===== config.mk =====
export PLATFORM = ihp-sg13g2
export DESIGN_NAME = operand_stage
export DESIGN_NICKNAME = d
export VERILOG_FILES = /design/src/rtl/operand_stage.sv
export SDC_FILE = /design/constraint.sdc
export NUM_CORES = 1
export LEC_CHECK = 0
export CORE_MARGIN = 30
export CORE_UTILIZATION = 50
export CTS_CLUSTER_SIZE = 4
export DETAILED_ROUTE_END_ITERATION = 8
export DONT_BUFFER_PORTS = 1
export PLACE_DENSITY = 0.69
export SLEW_MARGIN = 20
export SYNTH_ARGS = -nofsm -noshare
export SYNTH_HDL_FRONTEND = slang
export SYNTH_SLANG_ARGS = --single-unit

===== constraint.sdc =====
create_clock -name clk -period 1.4 [get_ports clk]
set_clock_uncertainty 0.1 [all_clocks]
set_input_delay 0.28 -clock clk [delete_from_list [all_inputs] [get_ports clk]]
set_output_delay 0.28 -clock clk [all_outputs]
set_load 0.1 [all_outputs]

===== src/rtl/operand_stage.sv =====
// Operand stage: register-file read, hazard detection, operand forwarding, and a registered output bundle with valid/ready.
// Build option: define OPERAND_FORWARDING_EN to forward from EX/MEM; otherwise any producer match on a live source stalls.
module operand_stage (
    input  logic        clk,
    input  logic        reset_n,
    input  logic        in_valid,
    output logic        in_ready,
    input  logic [1:0]  rs,
    input  logic [1:0]  rt,
    input  logic [1:0]  rd,
    input  logic        use_rs,
    input  logic        use_rt,
    input  logic        reg_write_in,
    input  logic        mem_read_in,
    input  logic [15:0] imm_in,
    output logic [1:0]  rf_addr1,
    output logic [1:0]  rf_addr2,
    input  logic [15:0] rf_data1,
    input  logic [15:0] rf_data2,
    input  logic [1:0]  ex_rd,
    input  logic        ex_reg_write,
    input  logic        ex_mem_read,
    input  logic [15:0] ex_result,
    input  logic [1:0]  mem_rd,
    input  logic        mem_reg_write,
    input  logic [15:0] mem_result,
    output logic        out_valid,
    input  logic        out_ready,
    output logic [15:0] out_a,
    output logic [15:0] out_b,
    output logic [15:0] out_imm,
    output logic [1:0]  out_rd,
    output logic        out_reg_write,
    output logic        out_mem_read,
    output logic [15:0] stall_cnt
);

    // Source 0 is rs / port 1, source 1 is rt / port 2.
    logic [1:0][1:0]  src_idx;
    logic [1:0]       src_live;
    logic [1:0][15:0] src_rf;
    logic [1:0][15:0] src_val;
    logic [1:0]       src_haz;

    logic hazard;
    logic advance;
    logic accept;

    logic        out_valid_q, out_valid_d;
    logic [15:0] out_a_q, out_a_d;
    logic [15:0] out_b_q, out_b_d;
    logic [15:0] out_imm_q, out_imm_d;
    logic [1:0]  out_rd_q, out_rd_d;
    logic        out_rw_q, out_rw_d;
    logic        out_mr_q, out_mr_d;
    logic [15:0] stall_q, stall_d;

    assign rf_addr1 = rs;
    assign rf_addr2 = rt;

    assign src_idx  = {rt, rs};
    assign src_live = {use_rt, use_rs};
    assign src_rf   = {rf_data2, rf_data1};

    genvar gi;
    generate
        for (gi = 0; gi < 2; gi++) begin : g_src
            logic ex_hit;
            logic mem_hit;

            assign ex_hit  = src_live[gi] && ex_reg_write && (ex_rd == src_idx[gi]);
            assign mem_hit = src_live[gi] && mem_reg_write && (mem_rd == src_idx[gi]);
`ifdef OPERAND_FORWARDING_EN
            // A load in EX has no data yet, so only that case stalls; EX wins over MEM.
            assign src_haz[gi] = ex_hit && ex_mem_read;
            assign src_val[gi] = (ex_hit && !ex_mem_read) ? ex_result :
                                 mem_hit                  ? mem_result :
                                                            src_rf[gi];
`else
            assign src_haz[gi] = ex_hit || mem_hit;
            assign src_val[gi] = src_rf[gi];
`endif
        end
    endgenerate

`ifndef OPERAND_FORWARDING_EN
    logic fwd_unused;
    assign fwd_unused = ^{ex_mem_read, ex_result, mem_result};
`endif

    assign hazard   = |src_haz;
    assign advance  = !out_valid_q || out_ready;
    assign in_ready = !hazard && advance;
    assign accept   = in_valid && in_ready;

    always_comb begin
        out_valid_d = out_valid_q;
        out_a_d     = out_a_q;
        out_b_d     = out_b_q;
        out_imm_d   = out_imm_q;
        out_rd_d    = out_rd_q;
        out_rw_d    = out_rw_q;
        out_mr_d    = out_mr_q;
        stall_d     = stall_q;

        // When the slot frees up without a new capture, emit a bubble with its controls cleared.
        if (advance) begin
            out_valid_d = accept;
            out_rw_d    = 1'b0;
            out_mr_d    = 1'b0;
            if (accept) begin
                out_a_d   = src_val[0];
                out_b_d   = src_val[1];
                out_imm_d = imm_in;
                out_rd_d  = rd;
                out_rw_d  = reg_write_in;
                out_mr_d  = mem_read_in;
            end
        end

        if (in_valid && hazard && (stall_q != 16'hFFFF)) begin
            stall_d = stall_q + 16'd1;
        end
    end

    always_ff @(posedge clk or negedge reset_n) begin
        if (!reset_n) begin
            out_valid_q <= 1'b0;
            out_a_q     <= 16'd0;
            out_b_q     <= 16'd0;
            out_imm_q   <= 16'd0;
            out_rd_q    <= 2'd0;
            out_rw_q    <= 1'b0;
            out_mr_q    <= 1'b0;
            stall_q     <= 16'd0;
        end else begin
            out_valid_q <= out_valid_d;
            out_a_q     <= out_a_d;
            out_b_q     <= out_b_d;
            out_imm_q   <= out_imm_d;
            out_rd_q    <= out_rd_d;
            out_rw_q    <= out_rw_d;
            out_mr_q    <= out_mr_d;
            stall_q     <= stall_d;
        end
    end

    assign out_valid     = out_valid_q;
    assign out_a         = out_a_q;
    assign out_b         = out_b_q;
    assign out_imm       = out_imm_q;
    assign out_rd        = out_rd_q;
    assign out_reg_write = out_rw_q;
    assign out_mem_read  = out_mr_q;
    assign stall_cnt     = stall_q;

endmodule


=== After elaboration in Yosys (flattened, before gate mapping) ===
Cells that the tools add are included.

* Reductions and logical operators: 19
* Equal/unequal tests: 5
* $add $sub $neg: 1
* Mux-type cells: 2

{| class="wikitable"
|+ Operators by type and width
! cell !! count
|-
| 16-bit by 1-bit adder with 16-bit output (second input constant) || 1
|-
| 16-bit != test (second input constant) || 1
|-
| 1-bit logical AND || 12
|-
| 2-bit equality test || 4
|-
| 1-bit logical OR || 3
|-
| 1-bit zero test || 2
|-
| 1-bit two-way mux || 2
|-
| 2-bit AND reduction || 1
|-
| 2-bit OR reduction || 1
|}

* Logic and storage cells: 35
* Flip-flop bits (word level): 69
* Bits of input ports: 101
* Output and inout port bits: 74

=== Logic depth before layout (Yosys ltp) ===
Gate-level depths: netlist of run 1.

* Word-level depth: 8
* Gate-level depth with buffers: 9
* Mapped depth without buffers: 6

=== Worst setup path before layout of run 1 ===
OpenSTA, ideal clock, no wires.

* Kind: in2out
* From: input mem_rd[0]
* To: output in_ready
* Buffers on the path: 2
* Slack: -0.323 ns
* Arrival: 1.343 ns
* Required time: 1.020 ns
* Stages on the path: 7
* Cell sequence: xnor2_1 > nand4_1 > and2_1 > nand3_1 > buf_4 > buf_8 > nor2_1

* Cells in the longest elaborated chain, start to end: 6

{| class="wikitable"
|+ Ends and longest elaborated chain
! item !! RTL line !! text
|-
| start: declaration || 24 || <nowiki>input logic [1:0] mem_rd,</nowiki>
|-
| 2-bit equality test || 72 || <nowiki>assign mem_hit = src_live[gi] && mem_reg_write && (mem_rd == src_idx[gi]);</nowiki>
|-
| 1-bit logical AND || 72 ||
|-
| 1-bit logical OR || 80 || <nowiki>assign src_haz[gi] = ex_hit || mem_hit;</nowiki>
|-
| 2-bit OR reduction (*) || 91 || <nowiki>assign hazard = |src_haz;</nowiki>
|-
| 1-bit zero test (*) || 93 || <nowiki>assign in_ready = !hazard && advance;</nowiki>
|-
| 1-bit logical AND (*) || 93 ||
|-
| end: declaration || 7 || <nowiki>output logic in_ready,</nowiki>
|}

Every way passes the cells marked *; elsewhere a longest branch is shown, timed or not.

==> results of run 1 <==
power breakdown:
part           switching, mW  internal, mW
sequential              1.10          3.19
combinational          0.779         0.468
clock                  0.595         0.907
how the worst max path moves through the flow:
| stage | startpoint | to | slack, ns | depth (start not counted) |
|---|---|---|---|---|
| 6_report | reset_n | out_imm[12] | 0.05 | 4 |
| 5_1_grt | reset_n | out_b[0] | 0.0009 | 4 |
| 4_1_cts | out_valid | in_ready | 0.03 | 4 |
| 3_5_place_dp | mem_rd[0] | out_b[10] | -0.16 | 9 |
| 3_3_place_gp | mem_rd[1] | out_a[7] | -0.12 | 9 |
| 2_1_floorplan | mem_rd[0] | in_ready | -0.04 | 7 |
flip-flops by register name, indices dropped and copies added, names as in the netlist:
signal         flops
out_b             16
out_rd             2
out_imm           16
out_reg_write      1
out_a             16
out_valid          1
out_mem_read       1
stall_cnt         16
layer usage:
metal | track usage | vias up | wire length [um] | part of all wire
Metal2 | 0.179 | 1051 | 8130 | 0.58
Metal1 | - | 1053 | - | -
Metal4 | 0.000673 | 0 | 133 | 0.0095
Metal5 | 0 | - | 0 | 0
Metal3 | 0.0988 | 31 | 5770 | 0.41
worst max-delay path: stages:
cell and delay, ns:
dlygate4sd3_1 0.37, buf_1 0.22, buf_1 0.26, buf_1 0.26
through the flow:
stage | TNS, ns | hold slack [ns] | area, sq um | util | power (mW)
after floorplan | -0.0369 | 0.277 | 5560 | - | 5.21
after global placement | -3.60 | 0.183 | 5740 | 0.537 | 5.40
after detailed placement | -5.67 | 0.183 | 5740 | 0.537 | 5.43
after CTS | 0 | 0.0439 | 7130 | 0.667 | 7.05
after global routing | 0 | 0.0321 | 7200 | 0.674 | 7.25
final | 0 | 0.0485 | 7200 | 0.674 | 7.04
cells in the mapped netlist (all sizes together):
cell,n
nor2,1
a21o,3
nand2b,3
nor3,1
and2,6
or2,1
nand4,12
dfrbpq,69
and4,6
and3,2
nand3,9
nor2b,3
mux2,55
inv,2
buf,13
xnor2,18
nand2,4
o21ai,2
cell type report:
class / count / area, sq um
Inverter: 2 / 10.9
Sequential cell: 69 / 3400
Multi-Input combinational cell: 126 / 1830
Clock buffer: 20 / 414
Fill cell: 436 / 3480
Clock inverter: 11 / 59.9
Timing Repair Buffer: 111 / 1490
kinds of logic (layout without fill, tap and decap cells):
family          Yosys count  count (layout)
buf+inv                  15             144
xor+xnor                 18              18
simple gates             48              48
compound gates            5               5
flops                    69              69
mux                      55              55
timing repair:
action                                  in CTS  in global routing
resized for setup                            0                  1
pin swaps                                    0                  0
endpoints found under the hold margin       79                  0
setup buffers                                1                  0
endpoints found under the setup margin       1                  1
hold buffers                                56                  0
==> impl_metrics.py, run 1 <==
metrics = {
    "grt": {
        "antenna_found_initial": 0,
        "grt_pass1_wl_mm": 19.0,
        "first_global_vias": 2230,
        "grt_usage": 0.0672,
        "grt_overflow": 0,
        "grt_max_degree": 29,
    },
    "timing": {
        "slew_headroom": 0.790,
        "period_share": 0.968,
        "tightest_slew_ns": 0.526,
        "rsz0062_at_grt": "false",
        "setup_slack_ns": 0.0454,
        "setup_viol": 0,
        "fin_crit_ns": 1.35,
        "finalHoldViolCount": 0,
        "drv_fanout": 1,
        "slew_violations": 0,
        "max_freq_ghz": 0.738,
    },
    "yosys": {
        "synth_area_sq_mm": 0.00554,
        "yosysTopAreaCellShare": 0.610,
        "synth-seq-cells": 69,
        "synthMuxAreaShare": 0.180,
        "yosys.area_share.simple": 0.0914,
        "synth_xor_area_frac": 0.0472,
        "yosys.area.top_type": "dfrbpq_1",
        "synth_area_leaders": "dfrbpq_1 (61%), mux2_1 (18%), xnor2_1 (4.7%)",
        "syn-num-nets": 311,
        "synth_comb_area_leader": "multiplexers",
        "netlist_instances": 210,
        "seq_area_frac_synth": 0.610,
        "ys_warn_count": 1,
        "avgSynthCellArea_sq_um": 26.4,
        "ys_types": 24,
        "synth_compound_area_frac": 0.0102,
    },
    "final_layout": {
        "drive_gt1_frac": 0.177,
        "nNetsFinal": 428,
        "final_cells": 339,
        "layout_common_cells": "dlygate4sd3_1 (56), dfrbpq_1 (56), mux2_1 (55)",
        "syn_to_final_growth_pct": 30.0,
        "antenna_cells": 0,
    },
    "run": {
        "maxCapViolCount": 0,
    },
    "clocking": {
        "cts_tree": "done",
        "root_buffer": "buf_4",
        "clk_pin_slew_ns": 0.03,
        "insertion_delay_ns": 0.33,
        "clock_sinks": 69,
        "cts_made_buffers": 17,
        "htree_levels": 4,
        "clk_path_buf_depth": 2,
    },
    "detailed_routing": {
        "drt_iter0_markers": 154,
        "drtPass1Iterations": 4,
        "wire_per_inst_um": 41.4,
        "wl_mm": 14.0,
        "vias_per_cell": 6.30,
        "num_vias": 2135,
        "drtAntennaViolNets": 0,
        "drcViolationCount": 0,
    },
    "worst_setup_path": {
        "criticalPathCategory": "input pin to asynchronous set/reset pin",
        "worstReg2RegEnd": "stall_cnt[12]",
        "rr_worst_depth": 6,
        "end_kind": "asynchronous set/reset pin",
        "start_kind": "input pin",
        "cp.arrival_ns": 1.40,
        "rrSetupSlack_ns": 0.11,
        "cp.required_ns": 1.45,
        "cp_max_fo": 8,
        "r2r_start": "stall_cnt[1]",
    },
    "worst_hold_path": {
        "min_to": "stall_cnt[10]",
        "hp-start": "in_valid",
        "min_delay_path_depth": 2,
        "hp-class": "input pin to register",
    },
    "floorplan": {
        "core_sq_mm": 0.0107,
        "initial_core_util": 0.519,
        "pin_count": 175,
        "die_w_um": 165,
        "fp.dieH_um": 165,
        "row_count": 27,
        "nWellTaps": 0,
        "die-area_sq_mm": 0.0273,
    },
    "placement": {
        "dp.cells": 242,
        "gp_congestion": 0.578,
        "place_ws_ns": -0.160,
        "dp_hpwl_mm": 9.72,
        "port-buffer-count": 0,
    },
    "run_status": {
        "violations": "max-fanout violations",
        "status": "finished with violations",
    },
    "power_and_ir_drop": {
        "peakVddDrop_mv": 13.0,
        "leakagePower_nw": 290,
        "pwr_density_cell_mw_per_mm2": 977,
    },
}
No activity file was read; power rests on OpenSTA's default activity.
==> run 2, diff against run 1 <==
- CELL_PAD_IN_SITES_DETAIL_PLACEMENT: default -> 0
- CELL_PAD_IN_SITES_GLOBAL_PLACEMENT: default -> 1
- CORE_UTILIZATION: 50 -> 44
- PLACE_DENSITY: 0.69 -> 0.78
- clock period: 1.4 -> 1.2 ns (I/O delays scaled with it)
==> impl_metrics.py, run 2 (synthesis gave the netlist of run 1 again) <==
metrics = {
    "floorplan": {
        "pin_count": 175,
        "nWellTaps": 0,
        "die-area_sq_mm": 0.0296,
        "row_count": 29,
        "die_w_um": 172,
        "initial_core_util": 0.452,
        "fp.dieH_um": 172,
        "core_sq_mm": 0.0123,
    },
    "power_and_ir_drop": {
        "switching_share": 0.343,
        "power_mw": 8.47,
        "power_switching_mw": 2.91,
        "pwr-share-seq": 0.459,
        "p_clk_frac": 0.205,
        "peakVddDrop_mv": 13.9,
        "comb_power_share": 0.336,
        "leakagePower_nw": 362,
        "pwr_density_cell_mw_per_mm2": 1100,
        "power.internal_mw": 5.56,
    },
    "final_layout": {
        "antenna_cells": 0,
        "final_area_sq_mm": 0.00773,
        "syn_to_final_growth_pct": 39.5,
        "fin_util": 0.630,
        "drive_gt1_frac": 0.329,
        "final_cells": 386,
        "n_fill_cell": 560,
        "final_common_cell": "buf_2",
        "nNetsFinal": 474,
        "layout_common_cells": "buf_2 (74), mux2_1 (55), dlygate4sd3_1 (55)",
    },
    "detailed_routing": {
        "wl_metal2_mm": 8.52,
        "dr_wl_metal4_um": 213,
        "drtAntennaViolNets": 0,
        "num_vias": 2262,
        "vias_per_cell": 5.86,
        "wl_mm": 14.4,
        "drtPass1Iterations": 4,
        "drt_iter0_markers": 103,
        "wire_per_inst_um": 37.3,
        "drcViolationCount": 0,
        "wl_metal3_mm": 5.68,
    },
    "timing": {
        "period_share": 1.03,
        "fin_crit_ns": 1.24,
        "drv_fanout": 1,
        "setup_viol": 1,
        "whs_ns": -0.0822,
        "max_freq_ghz": 0.809,
        "finalHoldViolCount": 69,
        "tns_ns": -0.0357,
        "setup_slack_ns": -0.0357,
        "slew_violations": 0,
        "slew_headroom": 0.894,
        "tightest_slew_ns": 0.265,
        "rsz0062_at_grt": "true",
    },
    "clocking": {
        "htree_levels": 4,
        "cts_made_buffers": 17,
        "clock_sinks": 69,
        "clk_pin_slew_ns": 0.03,
        "clk_path_buf_depth": 2,
        "root_buffer": "buf_4",
        "ctsHoldBuffers": 55,
        "insertion_delay_ns": 0.32,
        "cts_tree": "done",
    },
    "placement": {
        "dp_hpwl_mm": 10.0,
        "dp.cells": 291,
        "place_ws_ns": -0.366,
        "detailed_place.area_sq_mm": 0.00618,
        "gp_congestion": 0.576,
        "port-buffer-count": 0,
    },
    "worst_setup_path": {
        "cp_max_fo": 8,
        "cp.required_ns": 0.86,
        "cp.arrival_ns": 0.90,
        "criticalPathCategory": "input pin to output port",
        "start_kind": "input pin",
        "end_kind": "output port",
    },
    "grt": {
        "first_global_vias": 2357,
        "grt_max_degree": 70,
        "grt_usage": 0.0656,
        "grt_overflow": 0,
        "antenna_found_initial": 0,
        "grt_pass1_wl_mm": 20.3,
    },
    "run_status": {
        "status": "finished with violations",
        "violations": "negative hold slack, max-fanout violations, negative setup slack",
    },
    "worst_hold_path": {
        "hp-class": "input pin to asynchronous set/reset pin",
    },
    "run": {
        "maxCapViolCount": 0,
    },
}
==> run 2: changes by cell type in the layout (fill, tap and decap cells not counted), sizes merged <==
| cell | previous run | this run |
|---|---|---|
| buf | 75 | 123 |
| dlygate4sd3 | 56 | 55 |
==> run 2: per-layer routing <==
metal | up-vias | track usage | share of wire
Metal4 | 0 | 0 | 0.015
Metal3 | 37 | 0.0938 | 0.39
Metal2 | 1084 | 0.178 | 0.59
Metal1 | 1141 | - | -
Metal5 | - | 0 | 0
==> run 2: cell type report <==
class                   count  area (sq um)  share of cell area
multi-input cells         126          1830               0.236
repair buffers            157          2000               0.259
clock buffers              21           421              0.0545
flip-flops and latches     69          3410               0.441
inverters                   2          10.9             0.00141
clock inverters            11          59.9             0.00775
==> run 2: path summary, 6_finish.rpt <==
| check | from | endpoint | slack (ns) | cells after the start |
|---|---|---|---|---|
| setup / recovery | mem_rd[0] | in_ready | -0.04 | 7 |
| hold / removal | reset_n | out_b[13] | -0.08 | 0 |
| min in group clk | in_valid | stall_cnt[12] | 0.04 | 3 |
| hold reg to reg | out_a[2] | out_a[2] | 0.22 | 1 |
| setup reg to reg | stall_cnt[2] | stall_cnt[8] | 0.01 | 7 |
| max in group asynchronous | reset_n | out_imm[12] | 1.04 | 0 |
==> run 2: timing repair <==
action / CTS / global route
setup endpoints to repair: 16 / 31
setup buffers: 2 / 5
gates resized for setup: 11 / 12
pin swaps: 6 / 8
hold endpoints to repair: 130 / 69
==> run 2: power groups by stage <==
stage | logic (mW) | registers, mW | clock network (mW)
after global placement | 2.64 | 3.88 | 0
after floorplan | 0.536 | 5.54 | 0
after detailed placement | 2.67 | 3.90 | 0
after CTS | 2.80 | 3.87 | 1.77
after global routing | 2.95 | 3.92 | 1.88
final | 2.85 | 3.89 | 1.73
==> run 2: critical path, stage by stage <==
cell	delay [ns]
xnor2_1	0.08
nand4_1	0.06
and2_1	0.09
nand3_1	0.11
buf_4	0.13
nor2_2	0.07
buf_8	0.11
==> run 3, diff against run 2 <==
- SKIP_LAST_GASP: default -> 1
==> impl_metrics.py, run 3 (synthesis gave the netlist of run 1 again) <==
metrics = {
    "detailed_routing": {
        "wl_metal3_mm": 5.71,
        "drcViolationCount": 0,
        "drt_iter0_markers": 94,
        "num_vias": 2275,
        "wl_metal2_mm": 8.46,
        "wire_per_inst_um": 37.2,
        "drtPass1Iterations": 4,
        "drtAntennaViolNets": 0,
        "wl_mm": 14.4,
        "dr_wl_metal4_um": 230,
        "vias_per_cell": 5.88,
    },
    "floorplan": {
        "die-area_sq_mm": 0.0296,
        "die_w_um": 172,
        "row_count": 29,
        "initial_core_util": 0.452,
        "nWellTaps": 0,
        "pin_count": 175,
        "fp.dieH_um": 172,
        "core_sq_mm": 0.0123,
    },
    "clocking": {
        "insertion_delay_ns": 0.33,
        "root_buffer": "buf_4",
        "clk_path_buf_depth": 2,
        "cts_tree": "done",
        "htree_levels": 4,
        "ctsHoldBuffers": 55,
        "clk_pin_slew_ns": 0.03,
        "clock_sinks": 69,
        "cts_made_buffers": 17,
    },
    "worst_setup_path": {
        "criticalPathCategory": "input pin to output port",
        "start_kind": "input pin",
        "cp.arrival_ns": 0.90,
        "cp.required_ns": 0.86,
        "end_kind": "output port",
        "cp_max_fo": 8,
    },
    "grt": {
        "grt_pass1_wl_mm": 20.3,
        "grt-busiest-layer": "Metal2",
        "grt_usage": 0.0656,
        "antenna_found_initial": 0,
        "first_global_vias": 2354,
        "grt_overflow": 0,
        "grt_max_degree": 70,
        "grt_util_metal2": 0.178,
        "metal3_usage": 0.0938,
        "grt_util_metal4": 0,
    },
    "run": {
        "maxCapViolCount": 0,
    },
    "timing": {
        "drv_fanout": 1,
        "rsz0062_at_grt": "true",
        "slew_headroom": 0.896,
        "finalHoldViolCount": 69,
        "max_freq_ghz": 0.810,
        "tightest_slew_ns": 0.261,
        "setup_viol": 1,
        "period_share": 1.03,
        "setup_slack_ns": -0.0352,
        "whs_ns": -0.0875,
        "slew_violations": 0,
        "fin_crit_ns": 1.24,
    },
    "placement": {
        "port-buffer-count": 0,
        "place_ws_ns": -0.366,
        "detailed_place.area_sq_mm": 0.00618,
        "dp_hpwl_mm": 10.0,
        "dp.cells": 291,
        "gp_congestion": 0.576,
    },
    "final_layout": {
        "final_common_cell": "buf_2",
        "layout_common_cells": "buf_2 (74), mux2_1 (55), dlygate4sd3_1 (55)",
        "final_area_sq_mm": 0.00773,
        "fin_util": 0.630,
        "drive_gt1_frac": 0.326,
        "final_cells": 387,
        "antenna_cells": 0,
        "syn_to_final_growth_pct": 39.5,
        "nNetsFinal": 475,
    },
    "power_and_ir_drop": {
        "power_mw": 8.47,
        "peakVddDrop_mv": 14.0,
        "leakagePower_nw": 362,
        "pwr_density_cell_mw_per_mm2": 1100,
    },
    "run_status": {
        "violations": "negative hold slack, max-fanout violations, negative setup slack",
        "status": "finished with violations",
    },
    "worst_hold_path": {
        "hp-class": "input pin to asynchronous set/reset pin",
    },
}
==> run 3: worst paths after layout <==
path                              start       endpoint  slack [ns]  depth (start not counted)
max                               rs[0]       in_ready       -0.04                          7
min                             reset_n      out_b[13]       -0.09                          0
max reg2reg                stall_cnt[2]   stall_cnt[8]           0                          7
min reg2reg                    out_b[5]       out_b[5]        0.22                          1
max in group asynchronous       reset_n   stall_cnt[8]        1.04                          0
min in group clk               in_valid  stall_cnt[12]        0.04                          3
==> run 3: final cells by class <==
class                           instances  area, sq um
Inverter                                2         10.9
Sequential cell                        69         3410
Clock buffer                           21          421
Clock inverter                         11         59.9
Fill cell                             561         4530
Timing Repair Buffer                  158         2000
Multi-Input combinational cell        126         1830
==> run 3: per-layer routing <==
layer / up-vias / part of all wire
Metal5: - / 0
Metal4: 0 / 0.016
Metal3: 34 / 0.40
Metal2: 1097 / 0.59
Metal1: 1144 / -
==> run 3: per-stage QoR <==
stage	setup TNS (ns)	hold slack [ns]
floorplan	-5.37	0.237
global placement	-10.75	0.207
detailed placement	-14.94	0.209
CTS	-0.0898	-0.0706
global route	-0.677	-0.0733
finish	-0.0352	-0.0875
==> run 3: report_power, final <==
group	internal [mW]	switching, mW
sequential	3.72	0.164
clock	1.07	0.669
combinational	0.771	2.08
==> run 3: worst max-delay path: stages <==
cell     delay, ns
xnor2_1       0.09
nand4_1       0.06
and2_1        0.09
nand3_1       0.10
buf_4         0.13
nor2_2        0.07
buf_8         0.11
==> run 3: what timing repair did <==
item / 4_1_cts / 5_1_grt
cloned: 0 / 0
pin swaps: 6 / 7
resized for setup: 10 / 11
endpoints found under the hold margin: 130 / 69
setup buffers: 2 / 6
setup endpoints to repair: 16 / 35
